--- src/rtl/alu_share_arbiter.sv ---
// Round-robin share of one ALU between the execute path (req0)
// and the branch/address unit (req1), with a tagged response channel.
module alu_share_arbiter #(
    parameter int WIDTH = 32,
    parameter int OPW   = 4
) (
    input  logic             clk,
    input  logic             reset_n,
    input  logic             req0_valid,
    output logic             req0_ready,
    input  logic [WIDTH-1:0] req0_a,
    input  logic [WIDTH-1:0] req0_b,
    input  logic [OPW-1:0]   req0_op,
    input  logic             req1_valid,
    output logic             req1_ready,
    input  logic [WIDTH-1:0] req1_a,
    input  logic [WIDTH-1:0] req1_b,
    input  logic [OPW-1:0]   req1_op,
    output logic [WIDTH-1:0] alu_a,
    output logic [WIDTH-1:0] alu_b,
    output logic [OPW-1:0]   alu_op,
    input  logic [WIDTH-1:0] alu_out,
    output logic             rsp_valid,
    input  logic             rsp_ready,
    output logic             rsp_id,
    output logic [WIDTH-1:0] rsp_data,
    output logic             rsp_illegal
);

    typedef enum logic [1:0] {
        IDLE = 2'd0,
        EXEC = 2'd1,
        RESP = 2'd2
    } state_t;

    localparam logic [OPW-1:0] OP_ADD = OPW'(4'b0010);

    state_t           state_q, state_d;
    logic             last_q, last_d;
    logic [WIDTH-1:0] alu_a_q, alu_a_d;
    logic [WIDTH-1:0] alu_b_q, alu_b_d;
    logic [OPW-1:0]   alu_op_q, alu_op_d;
    logic             rsp_valid_q, rsp_valid_d;
    logic             rsp_id_q, rsp_id_d;
    logic [WIDTH-1:0] rsp_data_q, rsp_data_d;
    logic             rsp_illegal_q, rsp_illegal_d;
    logic             gnt0, gnt1;
    logic [OPW-1:0]   sel_op;

    function automatic logic op_legal(input logic [OPW-1:0] op);
        logic ok;
        case (op)
            OPW'(4'b0010), OPW'(4'b1010), OPW'(4'b0110),
            OPW'(4'b0100), OPW'(4'b0101), OPW'(4'b1100),
            OPW'(4'b0111), OPW'(4'b0001), OPW'(4'b1101): ok = 1'b1;
            default: ok = 1'b0;
        endcase
        return ok;
    endfunction

    // Arbitration: only in IDLE; on a tie the requester not granted last wins.
    always_comb begin
        gnt0 = 1'b0;
        gnt1 = 1'b0;
        if (state_q == IDLE) begin
            if (req0_valid && req1_valid) begin
                gnt0 = last_q;
                gnt1 = !last_q;
            end else begin
                gnt0 = req0_valid;
                gnt1 = req1_valid;
            end
        end
    end

    assign sel_op = gnt1 ? req1_op : req0_op;

    // Next-state and datapath capture for the IDLE -> EXEC -> RESP cycle.
    always_comb begin
        state_d       = state_q;
        last_d        = last_q;
        alu_a_d       = alu_a_q;
        alu_b_d       = alu_b_q;
        alu_op_d      = alu_op_q;
        rsp_valid_d   = rsp_valid_q;
        rsp_id_d      = rsp_id_q;
        rsp_data_d    = rsp_data_q;
        rsp_illegal_d = rsp_illegal_q;
        unique case (state_q)
            IDLE: begin
                if (gnt0 || gnt1) begin
                    state_d       = EXEC;
                    alu_a_d       = gnt1 ? req1_a : req0_a;
                    alu_b_d       = gnt1 ? req1_b : req0_b;
                    alu_op_d      = sel_op;
                    rsp_id_d      = gnt1;
                    last_d        = gnt1;
                    rsp_illegal_d = !op_legal(sel_op);
                end
            end
            EXEC: begin
                rsp_data_d  = alu_out;
                rsp_valid_d = 1'b1;
                state_d     = RESP;
            end
            RESP: begin
                if (rsp_ready) begin
                    rsp_valid_d = 1'b0;
                    state_d     = IDLE;
                end
            end
            default: state_d = IDLE;
        endcase
    end

    // State and registered outputs; reset discards any in-flight op.
    always_ff @(posedge clk or negedge reset_n) begin
        if (!reset_n) begin
            state_q       <= IDLE;
            last_q        <= 1'b1;
            alu_a_q       <= '0;
            alu_b_q       <= '0;
            alu_op_q      <= OP_ADD;
            rsp_valid_q   <= 1'b0;
            rsp_id_q      <= 1'b0;
            rsp_data_q    <= '0;
            rsp_illegal_q <= 1'b0;
        end else begin
            state_q       <= state_d;
            last_q        <= last_d;
            alu_a_q       <= alu_a_d;
            alu_b_q       <= alu_b_d;
            alu_op_q      <= alu_op_d;
            rsp_valid_q   <= rsp_valid_d;
            rsp_id_q      <= rsp_id_d;
            rsp_data_q    <= rsp_data_d;
            rsp_illegal_q <= rsp_illegal_d;
        end
    end

    assign req0_ready  = gnt0;
    assign req1_ready  = gnt1;
    assign alu_a       = alu_a_q;
    assign alu_b       = alu_b_q;
    assign alu_op      = alu_op_q;
    assign rsp_valid   = rsp_valid_q;
    assign rsp_id      = rsp_id_q;
    assign rsp_data    = rsp_data_q;
    assign rsp_illegal = rsp_illegal_q;

endmodule

--- config.mk ---
export PLATFORM = ihp-sg13g2
export DESIGN_NAME = alu_share_arbiter
export DESIGN_NICKNAME = d
export VERILOG_FILES = /design/src/rtl/alu_share_arbiter.sv
export SDC_FILE = /design/constraint.sdc
export NUM_CORES = 1
export LEC_CHECK = 0
export ABC_AREA = 1
export BUFFER_PORTS_ARGS = -buffer_cell sg13g2_buf_2
export CAP_MARGIN = 40
export CORE_ASPECT_RATIO = 1.75
export CORE_MARGIN = 25
export CORE_UTILIZATION = 47
export DETAILED_ROUTE_END_ITERATION = 6
export PLACE_DENSITY = 0.79
export SLEW_MARGIN = 5
export SYNTH_ARGS = -nofsm -noshare
export SYNTH_HDL_FRONTEND = slang
export SYNTH_SLANG_ARGS = --single-unit
--- constraint.sdc ---
create_clock -name clk -period 1 [get_ports clk]
set_input_delay 0.2 -clock clk [delete_from_list [all_inputs] [get_ports clk]]
set_output_delay 0.2 -clock clk [all_outputs]
set_load 0.01 [all_outputs]
Word-level counts from Yosys, hierarchy flattened
Memory sizes are Yosys's and may differ from the RTL's.
Index checks and enable logic that the tools add are counted.
{"block": "totals", "register_bits": 106, "mem_bits_ro": 16, "out_inout_bits": 105, "wordCells": 37, "mem_count": 1}
{"memory": "(no name shown)", "words": 16, "word_bits": 1, "rd": 1, "rd_clocked_by_memory_dff": 0, "write_ports": 0, "line": "52", "rtl": "case (op)"}
{"block": "op_classes", "eq_ne": 4, "muxes": 14, "n_reduce_logical": 9}
{"operator": "32-bit two-way mux", "n": 2}
{"operator": "1-bit two-way mux", "n": 7}
{"operator": "2-bit one-hot mux with 3 select lines", "n": 1}
{"operator": "2-bit AND reduction", "n": 3}
{"operator": "2-bit two-way mux", "n": 2}
{"operator": "4-bit two-way mux", "n": 1}
{"operator": "2-bit by 1-bit == test with 1-bit output, second input constant", "n": 1}
{"operator": "2-bit == test, second input constant", "n": 1}
{"operator": "1-bit logical NOT", "n": 2}
{"operator": "2-bit logical NOT", "n": 1}
{"operator": "2-bit by 1-bit inequality test with 1-bit output, second input constant", "n": 1}
{"operator": "2-bit inequality test, second input constant", "n": 1}
{"operator": "1-bit one-hot mux with 2 select lines", "n": 1}
{"operator": "2-bit nonzero test", "n": 1}
{"operator": "1-bit logical AND", "n": 1}
{"operator": "1-bit logical OR", "n": 1}

Longest topological paths before layout
Gate-level depths: netlist (run 1).
An unclocked memory read counts as a cell.
{"block": "logic_depth", "depth_word": 8, "ltp_mapped": 10, "depth_no_buf": 9}

Worst setup path after synthesis (run 1)
Ideal clock, no wire load.
{"block": "synth_timing", "path_kind": "reg-to-reg", "from": "reg state_q[0]", "to": "reg alu_b_q[14], in the netlist alu_b[14]", "arrival_ns": 0.755, "setup_slack_ns": 0.118, "stages_incl_launch_ff": 9, "synth_period_minus_slack_ns": 0.882, "cell_sequence": "dfrbpq_1 -> nor2_2 -> nand3_1 -> buf_8 -> inv_8 -> buf_16 -> buf_16 -> a22oi_1 -> o21ai_1"}
{"block": "synth_via", "elab_chain_len": 4}
{"element": "start, declared", "line": "38", "rtl": "state_t state_q, state_d;"}
{"element": "start signal, assigned", "line": "129", "rtl": "state_q <= state_d;"}
{"element": "2-bit logical NOT (*)", "line": "65, 89"}
{"element": "1-bit two-way mux", "line": "65", "rtl": "if (state_q == IDLE) begin"}
{"element": "1-bit logical OR", "line": "91", "rtl": "if (gnt0 || gnt1) begin"}
{"element": "2-bit AND reduction (no source line)"}
{"element": "end signal, assigned", "line": "132", "rtl": "alu_b_q <= alu_b_d;"}
{"element": "end, declared", "line": "41", "rtl": "logic [WIDTH-1:0] alu_b_q, alu_b_d;"}
Mark *: on every way between the ends. The rest lies on a longest branch, timed or not.
A chain may end at the register's enable or synchronous reset.

Worst setup path after layout (run 1)
{"block": "layout_timing", "from": "reg state_q[1]", "to": "out req1_ready"}
{"block": "layout_via", "elab_chain_len": 2}
{"element": "2-bit logical NOT", "line": "65"}
{"element": "1-bit two-way mux", "line": "65"}
{"element": "end, declared", "line": "15", "rtl": "output logic req1_ready,"}
No other way between the ends.

==> results of run 1 <==
[area by class of cell]
cell class,instances,area (sq um)
sequential,106,5200
inverter,40,240
multi-input combinational,285,2800
fill,809,4940
timing repair buffer,384,4120
clock inverter,6,32.7
clock buffer,17,749
[worst paths after layout]
kind / cells after the start / to / slack [ns]
setup / recovery: 6 / req1_ready / -0.22
hold / removal: 2 / rsp_valid / 0.05
setup reg to reg: 10 / rsp_illegal / -0.19
hold reg to reg: 2 / alu_a[20] / 0.29
max in group asynchronous: 3 / rsp_data[7] / 0.47
min in group asynchronous: 1 / alu_a[8] / 0.17
[per-layer routing]
metal | track usage | vias to the layer above | routed length, um
Metal2 | 0.282 | 2208 | 15100
Metal4 | 0.00762 | 0 | 1370
Metal1 | - | 2374 | -
Metal3 | 0.141 | 169 | 10800
Metal5 | 0 | - | 0
[worst reg2reg max path: cells and delay by family, from the launching register on]
kind	cells	stage delay, ns
simple gates	5	0.41
compound gates	2	0.16
buf+inv	3	0.33
flops	1	0.19
[logic make-up after synthesis]
family,Yosys count,share of synthesized area
compound gates,102,0.114
buf+inv,70,0.0821
flops,106,0.599
mux,32,0.0670
simple gates,151,0.138
[synthesized netlist by cell type]
cell and number:
a21o_1 1, a21oi_1 22, a21oi_2 2, a22oi_1 25, buf_1 4, buf_16 3
buf_2 12, buf_4 6, buf_8 5, dfrbpq_1 106, inv_1 38, inv_2 1
inv_8 1, mux2_1 32, nand2_1 91, nand2_2 5, nand2b_1 2, nand2b_2 3
nand3_1 26, nor2_1 22, nor2_2 1, nor3_2 1, o21ai_1 52
[power groups by stage]
| stage | Sequential (W) | Combinational (W) | Clock (W) |
|---|---|---|---|
| 2_1_floorplan | 0.00969 | 0.00278 | 0 |
| 3_5_place_dp | 0.00941 | 0.00652 | 0 |
| 6_report | 0.00939 | 0.00716 | 0.00362 |
| 5_1_grt | 0.00953 | 0.00778 | 0.00381 |
| 4_1_cts | 0.00939 | 0.00689 | 0.00366 |
| 3_3_place_gp | 0.00934 | 0.00630 | 0 |
[state kept, by name, indices dropped and copies added (netlist names)]
signal,cells
rsp_illegal,1
rsp_valid,1
state_q,2
alu_op,4
alu_a,32
last_q,1
rsp_data,32
rsp_id,1
alu_b,32
[metrics by stage]
step	util	setup TNS, ns	hold slack, ns	cells	cell area (sq um)
final	0.727	-9.85	0.0498	838	13100
after global routing	0.727	-15.25	0.0194	838	13100
after CTS	0.711	-1.63	0.0384	826	12900
after detailed placement	0.652	-3.42	0.282	792	11800
after global placement	0.651	-0.189	0.277	791	11800
after floorplan	-	0	0.274	461	8670
[what timing repair did]
item                                    CTS  global route
endpoints found under the setup margin   22            79
hold buffers                              0             0
gates resized for setup                  37            22
setup buffers                            11            13
pin swaps                                 5             8
==> results_dict.tcl, run 1 <==
set metrics [dict create \
    cts.path.max_buffers 2 \
    drv_slew 0 \
    worstPathRequired_ns 0.80 \
    p_seq_frac 0.466 \
    htreeDepth 4 \
    diodes 0 \
    drive_gt1_frac 0.457 \
    drt-initial-drc-count 318 \
    gr-total-overflow 0 \
    drv_fanout 1 \
    syn_nets 634 \
    end_kind "output pin" \
    drt-wirelength-per-cell_um 32.6 \
    intPower_w 0.0149 \
    clock_latency_ns 0.30 \
    finClkSkew_ns 0.00306 \
    die_area_sq_mm 0.0351 \
    clkSinkCount 106 \
    peakVddDrop_mv 19.6 \
    synth-seq-cells 106 \
    nNetsFinal 1007 \
    maxSlewHeadroom 0.925 \
    violations "fanout limit, setup timing" \
    synth_area_sq_mm 0.00867 \
    root_buffer "buf_8" \
    well_tap_count 0 \
    grt.total_usage 0.103 \
    power_frac_comb 0.355 \
    synth_cells 461 \
    yosysSeqAreaShare 0.599 \
    hold_start "rsp_ready" \
    clkPwrFrac 0.179 \
    place_congestion 0.596 \
    cpPeakStageDelay_ns 0.19 \
    cts_inserted_buffers 17 \
    rsz0062_at_grt "true" \
    finalCriticalPeriod_ns 1.22 \
    arrival_ns 1.02 \
    maxCapViolCount 0 \
    cp_common_cell "buf_8" \
    ioPinCount 278 \
    core_sq_mm 0.0181 \
    power.total_w 0.0202 \
    synth_top_area_frac 0.599 \
    power_switching_w 0.00528 \
    cp_cell_sequence "nor2_2 -> nand3_1 -> buf_8 -> inv_8 -> buf_16 -> buf_8" \
    static-leakage-power_nw 436 \
    synth_top_cells_by_area "dfrbpq_1 60%, nand2_1 7.6%, mux2_1 6.7%" \
    detail-route-antenna-nets 0 \
    final_common_cell "buf_2" \
    syn_avg_cell_area_sq_um 18.8 \
    cts_tree "done" \
    fp.dieH_um 230 \
    pre_cts_ws_ns -0.145 \
    ys_warn_count 1 \
    start_util 0.480 \
    drc_errors 0 \
    grt_max_degree 17 \
    firstDrtPassIters 4 \
    num_rows 47 \
    antenna_found_initial 0 \
    crit_start "state_q[1]" \
    slowest_stage "dfrbpq_2" \
    power_density_mw_per_mm2 1540 \
    dpl.hpwl_um 22600 \
    tightestPinTransition_ns 0.187 \
    grt_pass1_vias 4815 \
    start_kind "flop" \
    ys_types 23 \
    finalSetupViolCount 72 \
    switching_share 0.262 \
    die_x_um 153 \
    hold_class "input pin to flop" \
    vias_per_cell 5.67 \
    path_class "flop to output pin" \
    final_hold_viol_count 0 \
    grt_pass1_wl_um 38500 \
    routed_wl_um 27300 \
    layout_common_cells "293 x buf_2, 103 x dfrbpq_1, 88 x nand2_1" \
    synth_largest_area_cell "dfrbpq_1" \
    syn_to_final_growth_pct 51.5 \
    worst-path-buf-inv 4 \
    timing.fmax_mhz 818 \
    clk_pin_slew_ns 0.03 \
    port_buffers 277 \
    dr_total_vias 4751 \
    status "complete, but fails checks" \
    fin_crit_sh 1.22 \
    critPathMaxFanout 3 \
    fin_ws_ns -0.222 \
    rr_startpoint "state_q[1]" \
    cpLargestDelayFamily "buffers and inverters" \
]
Note: power is estimated with default switching activity, not from simulation.
==> inputs of run 2 (changes only) <==
CELL_PAD_IN_SITES_DETAIL_PLACEMENT = 0   (was default)
CELL_PAD_IN_SITES_GLOBAL_PLACEMENT = 1   (was default)
CORE_UTILIZATION = 36   (was 47)
==> run 2 against run 1 <==
Compared with the run above: clock-buffer cell count did not move; sequential cell count did not move; register-to-register slack improved by 0.05 ns; the flow still finishes with violations (fanout limit, setup timing); first-iteration DRC count fell by 26%; power rose by 1.4%; via count fell by 4.6%; cell area rose by 1.5%.
==> results_dict.tcl, run 2 (same netlist as run 1, synthesis figures left out) <==
set metrics [dict create \
    status "complete, but fails checks" \
    violations "fanout limit, setup timing" \
    grt_max_degree 17 \
    dr_total_vias 4531 \
    vias_per_cell 5.41 \
    grt.total_usage 0.0855 \
    well_tap_count 0 \
    finalCriticalPeriod_ns 1.17 \
    tightestPinTransition_ns 0.247 \
    hold_class "input pin to flop" \
    drc_errors 0 \
    detail-route-antenna-nets 0 \
    syn_to_final_growth_pct 53.8 \
    path_class "flop to output pin" \
    nNetsFinal 1006 \
    clock_latency_ns 0.29 \
    end_kind "output pin" \
    drv_slew 0 \
    firstDrtPassIters 4 \
    drt-wirelength-per-cell_um 32.8 \
    cts.path.max_buffers 2 \
    maxCapViolCount 0 \
    final_common_cell "buf_2" \
    maxSlewHeadroom 0.901 \
    finClkSkew_ns 0.00169 \
    root_buffer "buf_8" \
    drv_fanout 1 \
    ioPinCount 278 \
    place_congestion 0.613 \
    critPathMaxFanout 3 \
    final_hold_viol_count 0 \
    gr-total-overflow 0 \
    worstPathRequired_ns 0.80 \
    power_density_mw_per_mm2 1530 \
    drive_gt1_frac 0.466 \
    timing.fmax_mhz 857 \
    die_area_sq_mm 0.0427 \
    die_x_um 167 \
    cts_tree "done" \
    core_sq_mm 0.0234 \
    diodes 0 \
    start_kind "flop" \
    antenna_found_initial 0 \
    layout_common_cells "290 x buf_2, 103 x dfrbpq_1, 84 x nand2_1" \
    power.total_w 0.0204 \
    fin_crit_sh 1.17 \
    worst_hold_slack_ns 0.0565 \
    pre_cts_ws_ns -0.0773 \
    arrival_ns 0.97 \
    cts_hold_buffers 0 \
    clk_pin_slew_ns 0.03 \
    fp.dieH_um 255 \
    start_util 0.371 \
    port_buffers 277 \
    num_rows 53 \
    finalSetupViolCount 68 \
    rsz0062_at_grt "true" \
    cts_inserted_buffers 17 \
    grt_pass1_vias 4951 \
    drt-initial-drc-count 236 \
    peakVddDrop_mv 29.8 \
    htreeDepth 4 \
    clkSinkCount 106 \
    dpl.hpwl_um 23000 \
    fin_ws_ns -0.166 \
    grt_pass1_wl_um 39500 \
    static-leakage-power_nw 743 \
    routed_wl_um 27400 \
]
-- run 2: cell types whose count changed in the layout (fill, tap and decap cells not counted), sizes merged --
cell | before | now
buf | 401 | 400
-- run 2: layer usage --
metal   global-route usage  vias up  routed length (um)
Metal2               0.214     2091               14600
Metal5                   0        -                   0
Metal3               0.136       68               12500
Metal4                   0        0                 370
Metal1                   -     2372                   -
-- run 2: area by class of cell --
cell class              count  area (sq um)
fillers                  1294         10000
flip-flops and latches    106          5200
repair buffers            383          4270
multi-input cells         285          2830
clock buffers              17           749
inverters                  40           250
clock inverters             6          32.7
-- run 2: worst paths after layout --
kind	slack, ns	end	cells after the start	start
setup / recovery	-0.17	req1_ready	6	state_q[1]
min in group asynchronous	0.19	rsp_data[29]	1	reset_n
hold reg to reg	0.29	alu_a[12]	2	alu_a[12]
hold / removal	0.06	rsp_valid	2	rsp_ready
max in group asynchronous	0.35	alu_b[8]	4	reset_n
setup reg to reg	-0.14	alu_a[9]	10	state_q[1]
-- run 2: power by group --
part	switching (W)	internal, W	total [W]
clock network	0.00123	0.00241	0.00364
registers	0.000697	0.00869	0.00939
logic	0.00339	0.00402	0.00741
-- run 2: stage by stage --
step / util / setup TNS [ns] / cells / instance area (sq um)
after detailed placement: 0.505 / -1.72 / 797 / 11800
after global routing: 0.571 / -11.04 / 837 / 13300
after global placement: 0.505 / -1.11 / 796 / 11800
final: 0.571 / -5.26 / 837 / 13300
after CTS: 0.561 / -6.78 / 839 / 13100
after floorplan: - / 0 / 461 / 8670
-- run 2: what timing repair did --
| action | 4_1_cts | 5_1_grt |
|---|---|---|
| setup buffers | 25 | 5 |
| resized for setup | 46 | 35 |
| setup endpoints to repair | 18 | 98 |
| pin swaps | 11 | 19 |
-- run 2: worst max-delay path, stage by stage (launching register included) --
cell,delay (ns)
dfrbpq_2,0.19
nor2_2,0.07
nand3_1,0.14
buf_8,0.13
inv_16,0.03
buf_16,0.06
buf_8,0.06
==> inputs of run 3 (changes only) <==
CORE_MARGIN = 24   (was 25)
SLEW_MARGIN = default   (was 5)
==> run 3 against run 2 <==
Compared with the run above: the run still ends with fanout limit, setup timing unresolved; global-route usage shrank 0.12 points; power is 0.15% lower; routed wire length down 1.8%; first-iteration DRC count shrank 5.1%; sequential cell count did not move; combinational power is essentially flat; die area is 2.0% lower; cell area up 0.29%.
==> results_dict.tcl, run 3 (same netlist as run 1, synthesis figures left out) <==
set metrics [dict create \
    status "complete, but fails checks" \
    violations "fanout limit, setup timing" \
    power_frac_comb 0.361 \
    dr_total_vias 4617 \
    cpLargestDelayFamily "buffers and inverters" \
    ioPinCount 278 \
    final_hold_viol_count 0 \
    place_congestion 0.602 \
    power_switching_w 0.00533 \
    drv_fanout 1 \
    clock_latency_ns 0.30 \
    worst-path-buf-inv 7 \
    fill_cells 1256 \
    drive_gt1_frac 0.454 \
    grt_pass1_vias 4988 \
    drt-initial-drc-count 224 \
    drv_slew 0 \
    hold_class "input pin to flop" \
    antenna_found_initial 0 \
    fin_cells 854 \
    well_tap_count 0 \
    power_density_mw_per_mm2 1530 \
    hold_start "rsp_ready" \
    layout_common_cells "298 x buf_2, 103 x dfrbpq_1, 85 x nand2_1" \
    clkSinkCount 106 \
    cts.path.max_buffers 2 \
    min_to "rsp_valid" \
    htreeDepth 4 \
    peakVddDrop_mv 25.2 \
    firstDrtPassIters 4 \
    tightestPinTransition_ns 0.222 \
    start_util 0.369 \
    dp_cells 797 \
    clkPwrFrac 0.179 \
    rr_startpoint "last_q" \
    clk_pin_slew_ns 0.03 \
    drc_errors 0 \
    cp_cell_sequence "inv_4 -> nand2_2 -> nand3_1 -> buf_8 -> inv_16 -> buf_1 -> buf_16 -> buf_16 -> buf_8 -> a21oi_1 -> o21ai_1" \
    worstPathRequired_ns 1.16 \
    grt.total_usage 0.0843 \
    worst-r2r-cell-count 11 \
    routed_wl_um 26900 \
    diodes 0 \
    p_seq_frac 0.460 \
    die_area_sq_mm 0.0419 \
    r2r_slack_ns -0.19 \
    finClkSkew_ns 0.00282 \
    nNetsFinal 1023 \
    fp.dieH_um 253 \
    post_dp_cell_area_sq_mm 0.0120 \
    cts_inserted_buffers 17 \
    gr-total-overflow 0 \
    final_common_cell "buf_2" \
    reg2reg_to "alu_a[20]" \
    hold_depth 2 \
    intPower_w 0.0151 \
    drt-wirelength-per-cell_um 31.5 \
    syn_to_final_growth_pct 54.2 \
    cpPeakStageDelay_ns 0.20 \
    arrival_ns 1.35 \
    static-leakage-power_nw 753 \
    port_buffers 277 \
    dpl.hpwl_um 22200 \
    maxCapViolCount 0 \
    finalSetupViolCount 73 \
    critPathMaxFanout 8 \
    slowest_stage "dfrbpq_2" \
    vias_per_cell 5.41 \
    rsz0062_at_grt "true" \
    die_x_um 165 \
    detail-route-antenna-nets 0 \
    grt_max_degree 17 \
    grt_pass1_wl_um 38400 \
    start_kind "flop" \
    end_kind "flop" \
    cts_tree "done" \
    root_buffer "buf_8" \
    switching_share 0.261 \
    maxSlewHeadroom 0.912 \
    fin_ws_ns -0.188 \
    fin_crit_sh 1.19 \
    timing.fmax_mhz 842 \
    core_sq_mm 0.0235 \
    design_area_sq_mm 0.0134 \
    num_rows 53 \
    path_class "flop to flop" \
    finalCriticalPeriod_ns 1.19 \
]
run 3: cell types whose count changed in the layout (fill, tap and decap cells not counted), sizes merged:
cell  delta
buf     +17
run 3: layer usage:
metal / up-vias / routed length (um) / GRT usage
Metal5: - / 0 / 0
Metal3: 79 / 12300 / 0.133
Metal4: 0 / 375 / 0
Metal2: 2141 / 14300 / 0.211
Metal1: 2397 / - / -
run 3: worst max path at each step:
stage               depth (start not counted)          to  startpoint
finish                                     11   alu_a[20]      last_q
global route                               11   alu_a[20]      last_q
CTS                                         7  req1_ready      last_q
detailed placement                          9   alu_a[15]  req0_valid
global placement                            9   alu_a[13]  req0_valid
floorplan                                   8   alu_b[14]  state_q[0]
run 3: worst register-to-register path: cells and delay by family, from the launching register on:
family	cells	stage delay (ns)
flip-flops	1	0.20
AND/OR/NAND/NOR	2	0.17
buffers and inverters	7	0.54
AO/OA/AOI/OAI	2	0.14
run 3: power groups by stage:
stage                     clock [W]  combinational, W  sequential (W)
after floorplan                   0           0.00278         0.00969
after global placement            0           0.00655         0.00937
after detailed placement          0           0.00669         0.00941
after CTS                   0.00372           0.00722         0.00938
after global routing        0.00387           0.00801         0.00954
final                       0.00364           0.00738         0.00939
run 3: layout make-up:
class / count / area [sq um] / share of cell area
inverters: 40 / 259 / 0.0194
flip-flops and latches: 106 / 5200 / 0.389
multi-input cells: 285 / 2810 / 0.210
clock buffers: 17 / 749 / 0.0560
clock inverters: 6 / 32.7 / 0.00244
repair buffers: 400 / 4320 / 0.323
run 3: metrics by stage:
stage | setup TNS (ns) | power (W) | util | worst slack [ns] | hold slack, ns
6_report | -9.17 | 0.0204 | 0.570 | -0.188 | 0.0559
5_1_grt | -15.57 | 0.0214 | 0.570 | -0.275 | 0.0347
4_1_cts | -8.14 | 0.0203 | 0.564 | -0.190 | 0.0407
3_5_place_dp | -3.24 | 0.0161 | 0.510 | -0.118 | 0.279
3_3_place_gp | -2.12 | 0.0159 | 0.510 | -0.0980 | 0.275
2_1_floorplan | 0 | 0.0125 | - | 0.118 | 0.274
run 3: what timing repair did:
action / in CTS / in global routing
resized for setup: 28 / 28
hold buffers: 0 / 0
gates cloned: 0 / 0
setup endpoints to repair: 54 / 74
pin swaps: 8 / 6
setup buffers: 44 / 6
